$ cat src/rtl/mux_scan_ctrl_pkg.sv
// rtl/mux_scan_ctrl_pkg.sv - shared types and constants for the mux scanner
package mux_scan_pkg;

    typedef enum logic [1:0] {
        IDLE = 2'd0,
        SCAN = 2'd1,
        HOLD = 2'd2
    } state_t;

    localparam int NUM_CH = 4;
    localparam int CH_W   = 2;

endpackage

$ cat src/rtl/mux_scan_ctrl_if.sv
// rtl/mux_scan_ctrl_if.sv - frame output handshake bundle of the mux scanner
//
// Signals:
//   frame_data  [4*BITS] : deserialised frame, channel k at [k*BITS +: BITS]
//   frame_valid          : frame available
//   frame_ready          : consumer accepts the frame
//   frame_par   [4]      : per-channel XOR parity (only with MUX_SCAN_PARITY_EN)
// Modports: master (scanner side), slave (consumer side).
interface mux_scan_ctrl_if #(
    parameter int BITS = 8
);
    logic [4*BITS-1:0] frame_data;
    logic              frame_valid;
    logic              frame_ready;
`ifdef MUX_SCAN_PARITY_EN
    logic [3:0]        frame_par;
`endif

    modport master (
        output frame_data,
        output frame_valid,
`ifdef MUX_SCAN_PARITY_EN
        output frame_par,
`endif
        input  frame_ready
    );

    modport slave (
        input  frame_data,
        input  frame_valid,
`ifdef MUX_SCAN_PARITY_EN
        input  frame_par,
`endif
        output frame_ready
    );
endinterface

$ cat src/rtl/mux_scan_chreg.sv
// rtl/mux_scan_chreg.sv - per-channel shadow shift register
//
// Ports:
//   clk, rst_n : clock, asynchronous active-low reset
//   clr        : synchronous clear (wins over shift)
//   shift_en   : shift left by one, din enters at the LSB
//   din        : serial sample
//   q          : current shadow contents
module mux_scan_chreg #(
    parameter int BITS = 8
) (
    input  logic            clk,
    input  logic            rst_n,
    input  logic            clr,
    input  logic            shift_en,
    input  logic            din,
    output logic [BITS-1:0] q
);

    always_ff @(posedge clk or negedge rst_n) begin
        if (!rst_n) begin
            q <= '0;
        end else if (clr) begin
            q <= '0;
        end else if (shift_en) begin
            q <= {q[BITS-2:0], din};
        end
    end

endmodule

$ cat src/rtl/mux_scan.sv
// rtl/mux_scan.sv - time-division scanner driving a 4-to-1 mux select and deserialising its output
//
// Ports:
//   clk, rst_n : clock, asynchronous active-low reset
//   en         : scan enable
//   s1, s0     : registered mux select, always equal to the channel counter
//   y          : mux output, sampled on the edge that ends the cycle it is selected
//   bus        : frame handshake (mux_scan_ctrl_if.master)
// Optional feature macro: MUX_SCAN_PARITY_EN adds bus.frame_par.
module mux_scan_ctrl
    import mux_scan_pkg::*;
#(
    parameter int BITS = 8
) (
    input  logic            clk,
    input  logic            rst_n,
    input  logic            en,
    output logic            s1,
    output logic            s0,
    input  logic            y,
    mux_scan_ctrl_if.master bus
);

    localparam int BC_W = $clog2(BITS);

    state_t             state;
    logic [CH_W-1:0]    ch;
    logic [BC_W-1:0]    bc;
    logic [BITS-1:0]    sh [NUM_CH];
    logic [NUM_CH-1:0]  shift_en;
    logic               clr;
    logic               last;
    logic               slot_free;
    logic [4*BITS-1:0]  load_data;
`ifdef MUX_SCAN_PARITY_EN
    logic [3:0]         load_par;
`endif

    assign {s1, s0} = ch;

    // Shadow is flushed whenever the scanner is idle or a scan is aborted,
    // so a restarted frame never carries samples of the abandoned one.
    assign clr       = (state == IDLE) || (state == SCAN && !en);
    assign last      = (state == SCAN) && en && (ch == CH_W'(NUM_CH - 1)) && (bc == BC_W'(BITS - 1));
    assign slot_free = !bus.frame_valid || bus.frame_ready;

    for (genvar c = 0; c < NUM_CH; c++) begin : g_ch
        assign shift_en[c] = (state == SCAN) && en && (ch == CH_W'(c));

        mux_scan_chreg #(.BITS(BITS)) u_chreg (
            .clk      (clk),
            .rst_n    (rst_n),
            .clr      (clr),
            .shift_en (shift_en[c]),
            .din      (y),
            .q        (sh[c])
        );
    end

    // On the completing SCAN edge channel 3's last sample is still on y,
    // so it is merged here; in HOLD the shadow is already complete.
    always_comb begin
        load_data = {sh[3], sh[2], sh[1], sh[0]};
        if (state == SCAN) begin
            load_data[3*BITS +: BITS] = {sh[3][BITS-2:0], y};
        end
    end

`ifdef MUX_SCAN_PARITY_EN
    always_comb begin
        load_par = '0;
        for (int c = 0; c < NUM_CH; c++) begin
            load_par[c] = ^load_data[c*BITS +: BITS];
        end
    end
`endif

    always_ff @(posedge clk or negedge rst_n) begin
        if (!rst_n) begin
            state           <= IDLE;
            ch              <= '0;
            bc              <= '0;
            bus.frame_data  <= '0;
            bus.frame_valid <= 1'b0;
`ifdef MUX_SCAN_PARITY_EN
            bus.frame_par   <= '0;
`endif
        end else begin
            // Consumer handshake; a frame load below takes precedence.
            if (bus.frame_ready) begin
                bus.frame_valid <= 1'b0;
            end

            case (state)
                IDLE: begin
                    ch <= '0;
                    bc <= '0;
                    if (en) begin
                        state <= SCAN;
                    end
                end

                SCAN: begin
                    if (!en) begin
                        state <= IDLE;
                        ch    <= '0;
                        bc    <= '0;
                    end else if (last) begin
                        ch <= '0;
                        bc <= '0;
                        if (slot_free) begin
                            bus.frame_data  <= load_data;
                            bus.frame_valid <= 1'b1;
`ifdef MUX_SCAN_PARITY_EN
                            bus.frame_par   <= load_par;
`endif
                        end else begin
                            state <= HOLD;
                        end
                    end else begin
                        ch <= ch + CH_W'(1);
                        if (ch == CH_W'(NUM_CH - 1)) begin
                            bc <= bc + BC_W'(1);
                        end
                    end
                end

                HOLD: begin
                    if (slot_free) begin
                        bus.frame_data  <= load_data;
                        bus.frame_valid <= 1'b1;
`ifdef MUX_SCAN_PARITY_EN
                        bus.frame_par   <= load_par;
`endif
                        state <= en ? SCAN : IDLE;
                    end
                end

                default: begin
                    state <= IDLE;
                    ch    <= '0;
                    bc    <= '0;
                end
            endcase
        end
    end

endmodule
$ cat src/flat_wrapper.sv
// flat-port wrapper written by rule: the top's interface ports become plain ports
module mux_scan_ctrl_flat import mux_scan_pkg::*;
#(
    parameter int BITS = 8
)
  (clk, rst_n, en, s1, s0, y, bus_frame_data, bus_frame_valid, bus_frame_ready);
  mux_scan_ctrl_if #(.BITS(BITS)) bus_i ();
  input  logic clk;
  input  logic rst_n;
  input  logic en;
  output logic s1;
  output logic s0;
  input  logic y;
  output wire logic [$bits(bus_i.frame_data)-1:0] bus_frame_data;
  output wire logic [$bits(bus_i.frame_valid)-1:0] bus_frame_valid;
  input wire logic [$bits(bus_i.frame_ready)-1:0] bus_frame_ready;
  assign bus_frame_data = bus_i.frame_data;
  assign bus_frame_valid = bus_i.frame_valid;
  assign bus_i.frame_ready = bus_frame_ready;
  mux_scan_ctrl #(.BITS(BITS)) u_core (.clk(clk), .rst_n(rst_n), .en(en), .s1(s1), .s0(s0), .y(y), .bus(bus_i));
endmodule
$ cat config.mk
export PLATFORM = asap7
export DESIGN_NAME = mux_scan_ctrl_flat
export DESIGN_NICKNAME = d
export VERILOG_FILES = /design/src/rtl/mux_scan_ctrl_pkg.sv /design/src/rtl/mux_scan_ctrl_if.sv /design/src/rtl/mux_scan_chreg.sv /design/src/rtl/mux_scan.sv /design/src/flat_wrapper.sv
export SDC_FILE = /design/constraint.sdc
export NUM_CORES = 1
export LEC_CHECK = 0
export BUFFER_PORTS_ARGS = -buffer_cell BUFx2_ASAP7_75t_R
export CORE_MARGIN = 1
export CORE_UTILIZATION = 35
export CORNER = TC
export DETAILED_ROUTE_END_ITERATION = 8
export HOLD_SLACK_MARGIN = 6.0
export PLACE_DENSITY_LB_ADDON = 0.25
export SYNTH_ARGS = -nofsm -noshare
export SYNTH_HDL_FRONTEND = slang
export SYNTH_SLANG_ARGS = --single-unit
$ cat constraint.sdc
# times in ps, capacitances in fF
create_clock -name clk -period 500 [get_ports clk]
set_clock_uncertainty 10 [all_clocks]
set_input_delay 100 -clock clk [delete_from_list [all_inputs] [get_ports clk]]
set_output_delay 100 -clock clk [all_outputs]
set_load 1 [all_outputs]
==> results.sh, run 1 <==
export IMPL_via_count=3387
export IMPL_place_inst=519
export IMPL_fin_cells=535
export IMPL_start_util_pct=36.1
export IMPL_clock_latency_ps=63
export IMPL_synthCells=342
export IMPL_nets=447
export IMPL_drt_first_pass_iters=3
export IMPL_dieArea_um2=201
export IMPL_hold_start="u_core.bus.frame_data[19]"
export IMPL_numCtsBuffers=9
export IMPL_die_h_um=14.2
export IMPL_slew_headroom_pct=25.4
export IMPL_async_flop_share_pct=100
export IMPL_grt_pass1_vias=3120
export IMPL_hpwl_um=611
export IMPL_coreArea_um2=144
export IMPL_ir_drop_mv=1.41
export IMPL_rows=44
export IMPL_critPathKind="reg -> reg"
export IMPL_antenna_cells=0
export IMPL_grt_start_max_net_pins=73
export IMPL_cts_root_buf="BUFx4"
export IMPL_wl_m4_um=59
export IMPL_post_cts_repair_setup_buffers=0
export IMPL_fmax_mhz=2830
export IMPL_maxSlewViolCount=0
export IMPL_total_leakage_power_nw=40.7
export IMPL_wl_m2_um=373
export IMPL_pin_count=40
export IMPL_crit_path_max_fanout=25
export IMPL_crit_reg2reg_launch="u_core.ch[0]"
export IMPL_setup_violations_final=0
export IMPL_seqCellArea_um2=27.3
export IMPL_hold_viol=0
export IMPL_fill_cells=743
export IMPL_place_congestion=0.517
export IMPL_multi_input_area_um2=19.7
export IMPL_ctsResizeCount=0
export IMPL_ys_seq_area_share_pct=52.5
export IMPL_avgSynthCellArea_um2=0.152
export IMPL_ys_warn_count=1
export IMPL_fin_tns_setup_ps=0
export IMPL_netlist_area_um2=52.0
export IMPL_portBuffers=39
export IMPL_min_period_ps=353
export IMPL_worstPathRequired_ps=532
export IMPL_crit_start="u_core.ch[0]"
export IMPL_ys_seq_elements=72
export IMPL_tightest_slew_ps=239
export IMPL_rsz0062_at_grt="no"
export IMPL_startpoint_type="flop"
export IMPL_finalWirelength_um=904
export IMPL_final_area_um2=60.2
export IMPL_place_area_um2=58.5
export IMPL_clock_sinks=72
export IMPL_via_per_inst=6.33
export IMPL_cts_max_level=3
export IMPL_maxCapViolCount=0
export IMPL_hp_class="reg -> reg"
export IMPL_outcome="complete, no violations"
export IMPL_cts_tree="built"
export IMPL_clk_path_buf_depth=2
export IMPL_total_power_mw=0.289
export IMPL_fin_crit_sh_pct=70.7
export IMPL_drc_errors=0
export IMPL_critPathArrivalTime_ps=385
export IMPL_syn_to_final_growth_pct=15.6
export IMPL_clkTransAtPathRegs_ps=24
export IMPL_hold_buffers=0
export IMPL_routed_wl_m3_um=445
export IMPL_ys_types=27
export IMPL_ys_flop_type="DFFASRHQNx1"
export IMPL_grt_pass1_wl_mm=1.49
export IMPL_ant_nets=0
export IMPL_grt_usage_pct=5.89
export IMPL_grt_overflow_total=0
export IMPL_die_w_um=14.2
export IMPL_wire_per_inst_um=1.69
export IMPL_power_density_nw_per_um2=4800
export IMPL_layout_drive_gt1_share_pct=26.0
export IMPL_drtIter0Drc=66
export IMPL_crit_path_end_kind="flop"
layout by cell type, fill, tap and decap left out, types with 3 or more instances in the layout:
master / count
AND2x2: 26
AND3x1: 12
AND5x1: 3
AO21x1: 10
AOI22x1: 25
BUFx2: 40
BUFx3: 5
BUFx4: 9
DFFASRHQNx1: 72
INVx1: 58
NAND2x1: 20
OA211x2: 16
OA21x2: 9
OAI21x1: 16
OAI22x1: 7
OR3x1: 26
OR4x1: 4
TIEHIx1: 72
flip-flops by register name (all words and copies together) (netlist names):
register                flops
u_core.ch                   2
u_core.bc                   3
u_core.bus.frame_valid      1
u_core.g_ch.u_chreg.q      32
u_core.bus.frame_data      32
u_core.state                2
Yosys cell counts (all sizes together), types with 3 or more instances:
master,count,area [um2]
AND2,26,2.27
OA21,9,0.919
OR3,26,2.27
OR4,4,0.408
INV,58,2.54
AOI22,25,3.65
OAI21,16,1.87
AND3,12,1.05
AO21,10,0.875
BUF,26,2.49
AND5,3,0.350
NAND2,21,1.90
OAI22,7,1.02
OA211,16,1.87
DFFASRHQN,72,27.3
metal layers:
metal	share of wire (%)	GRT usage [%]	vias to the layer above
M5	2.9	2.24	0
M1	-	-	1273
M6	0	0	0
M7	0	0	-
M4	6.5	2.39	36
M2	41	13.0	1962
M3	49	11.4	116
per-stage QoR:
stage	util, %	worst slack [ps]	hold WS [ps]
floorplan	-	160	45.0
global placement	40.5	133	46.8
detailed placement	40.5	131	47.4
CTS	41.7	148	46.6
global route	41.7	134	45.7
finish	41.7	147	46.1
where the power goes:
group | switching [mW] | internal (mW) | total, mW
sequential | 0.00662 | 0.128 | 0.134
combinational | 0.0229 | 0.0182 | 0.0412
clock | 0.0616 | 0.0513 | 0.113
total | 0.0912 | 0.197 | 0.289
cell type report:
| cell class | count | share of cell area, % |
|---|---|---|
| Clock buffer | 12 | 2.23 |
| Clock inverter | 4 | 0.557 |
| Inverter | 58 | 4.22 |
| Multi-Input combinational cell | 185 | 32.7 |
| Sequential cell | 72 | 45.4 |
| Tap cell | 88 | 4.26 |
| Tie cell | 72 | 5.23 |
| Timing Repair Buffer | 44 | 5.45 |
kinds of logic after synthesis:
logic type                after synthesis  synth area share (%)
buffers and inverters                  84                  9.67
xor gates and xnor gates                1                 0.308
AOI/OAI and AO/OA                      87                  20.7
DFF                                    72                  52.5
other                                   1                0.0841
and+or+nand+nor                        97                  16.8
critical path: stages (launching register included):
cell         delay, ps
DFFASRHQNx1         89
OR4x1               48
OR5x1               68
AO21x1              30
BUFx3               52
AOI22x1             28
path summary, 6_finish.rpt:
path / end / slack, ps / cells past startpoint
worst max register to register: u_core.bus.frame_data[3] / 147 / 5
max in group asynchronous: u_core.bus.frame_data[14] / 346 / 2
worst max-delay path: u_core.bus.frame_data[3] / 147 / 5
worst min register to register: u_core.bus.frame_data[19] / 46 / 1
min in group asynchronous: u_core.g_ch[1].u_chreg.q[5] / 76 / 2
worst min-delay path: u_core.bus.frame_data[19] / 46 / 1
Power figures use the tool's default switching activity.
==> inputs of run 2 (changes only) <==
Clock period 500 ps to 300 ps, I/O delays scaled along.
==> run 2 against run 1 <==
  * Total power up 79%
  * Setup slack worse by 130 ps
  * Clock-buffer cell count up 3
  * Utilization rose by 1.3 points
  * Maximum frequency up 25%
  * Sequential cell count did not move
  * Critical path depth grew 1
  * Hold slack got worse by 34 ps
  * Global-route usage grew 0.25 points
  * Combinational power increased by 78%
  * Critical endpoint is now u_core.bus.frame_data[0]
==> results.sh, run 2 (synthesized netlist as in run 1, its figures left out) <==
export IMPL_grt_pass1_wl_mm=1.56
export IMPL_hpwl_um=668
export IMPL_coreArea_um2=144
export IMPL_startpoint_type="flop"
export IMPL_die_w_um=14.2
export IMPL_pin_count=40
export IMPL_critPathKind="reg -> reg"
export IMPL_clock_sinks=72
export IMPL_cts_root_buf="BUFx4"
export IMPL_place_area_um2=60.0
export IMPL_hold_viol=0
export IMPL_cts_max_level=3
export IMPL_via_count=3507
export IMPL_max_stage_delay_ps=68
export IMPL_tightest_slew_ps=97.4
export IMPL_dieArea_um2=201
export IMPL_final_area_um2=62.1
export IMPL_drtIter0Drc=115
export IMPL_drt_first_pass_iters=3
export IMPL_cpMostUsedCell="BUFx3"
export IMPL_path_cells="OR4x1 -> OR5x1 -> BUFx3 -> NAND2x2 -> BUFx3 -> AOI22x1"
export IMPL_clkTransAtPathRegs_ps=22
export IMPL_slew_headroom_pct=69.6
export IMPL_maxSlewViolCount=0
export IMPL_clk_path_buf_depth=2
export IMPL_clock_latency_ps=63
export IMPL_slowest_stage="DFFASRHQNx1"
export IMPL_fin_tns_setup_ps=0
export IMPL_numCtsBuffers=9
export IMPL_place_congestion=0.521
export IMPL_ir_drop_mv=2.26
export IMPL_wl_m2_um=359
export IMPL_grt_pass1_vias=3274
export IMPL_setup_violations_final=0
export IMPL_wire_per_inst_um=1.71
export IMPL_via_per_inst=6.36
export IMPL_layout_drive_gt1_share_pct=28.5
export IMPL_portBuffers=39
export IMPL_ctsResizeCount=0
export IMPL_final_cell_mix="72 x DFFASRHQNx1, 72 x TIEHIx1, 58 x INVx1"
export IMPL_grt_usage_pct=6.14
export IMPL_maxCapViolCount=0
export IMPL_nets=463
export IMPL_total_leakage_power_nw=44.4
export IMPL_power_density_nw_per_um2=8300
export IMPL_die_h_um=14.2
export IMPL_finalWirelength_um=944
export IMPL_critPathArrivalTime_ps=328
export IMPL_crit_path_max_fanout=14
export IMPL_crit_path_end_kind="flop"
export IMPL_min_period_ps=283
export IMPL_fmax_mhz=3530
export IMPL_routed_wl_m3_um=472
export IMPL_reg_largest_list="u_core.bus.frame_data x32, u_core.g_ch.u_chreg.q x32, u_core.bc x3"
export IMPL_antenna_cells=0
export IMPL_rows=44
export IMPL_wl_m4_um=79
export IMPL_syn_to_final_growth_pct=19.3
export IMPL_grt_start_max_net_pins=54
export IMPL_rsz0062_at_grt="no"
export IMPL_ant_nets=0
export IMPL_outcome="complete, no violations"
export IMPL_reg2reg_depth=6
export IMPL_start_util_pct=36.1
export IMPL_cts_tree="built"
export IMPL_worstPathRequired_ps=345
export IMPL_grt_overflow_total=0
export IMPL_drc_errors=0
export IMPL_fin_crit_sh_pct=94.4
export IMPL_hp_class="in -> async"
## run 2: critical path: cells and delay by family (launching register included)
family | cells | cell delay, ps
and+or+nand+nor | 3 | 101
buffers and inverters | 2 | 69
DFF | 1 | 68
AOI/OAI and AO/OA | 1 | 21
## run 2: area by class of cell
class	count	area (um2)
Clock buffer	15	1.97
Clock inverter	1	0.0729
Fill cell	753	82.2
Inverter	58	2.54
Multi-Input combinational cell	185	19.7
Sequential cell	72	27.3
Tap cell	88	2.57
Tie cell	72	3.15
Timing Repair Buffer	60	4.84
## run 2: where the power goes
group | internal, mW | switching (mW) | total [mW]
registers | 0.213 | 0.0102 | 0.223
logic | 0.0330 | 0.0403 | 0.0733
clock network | 0.121 | 0.0972 | 0.219
## run 2: per-stage QoR
step                      power [mW]  hold WS [ps]  cells  util, %  setup slack (ps)
after CTS                      0.519          12.1    551     43.0              16.1
after global routing           0.535          8.19    551     43.0              5.98
after floorplan                0.278          28.8    413        -            -0.126
after global placement         0.302          46.8    534     41.6              26.5
after detailed placement       0.303          47.3    534     41.6              23.5
final                          0.515          11.8    551     43.0              16.8
## run 2: what timing repair did
item	in CTS	in global routing
setup buffers	0	0
hold buffers	1	0
hold endpoints to repair	19	0
## run 2: path summary, 6_finish.rpt
check                                         start                           to  slack, ps
max in group asynchronous                     rst_n     u_core.bus.frame_data[3]        176
hold reg to reg            u_core.bus.frame_data[5]     u_core.bus.frame_data[5]         46
hold / removal                                rst_n  u_core.g_ch[1].u_chreg.q[5]         12
setup reg to reg                       u_core.bc[1]     u_core.bus.frame_data[0]         17
min in group clk                                  y  u_core.g_ch[0].u_chreg.q[0]         20
setup / recovery                       u_core.bc[1]     u_core.bus.frame_data[0]         17
## run 2: layer usage
layer | part of all wire (%) | vias to the layer above | GRT usage, %
M1 | - | 1305 | -
M2 | 38 | 1995 | 13.6
M3 | 50 | 172 | 12.1
M4 | 8.4 | 35 | 1.76
M5 | 3.5 | 0 | 2.61
M6 | 0 | 0 | 0
M7 | 0 | - | 0
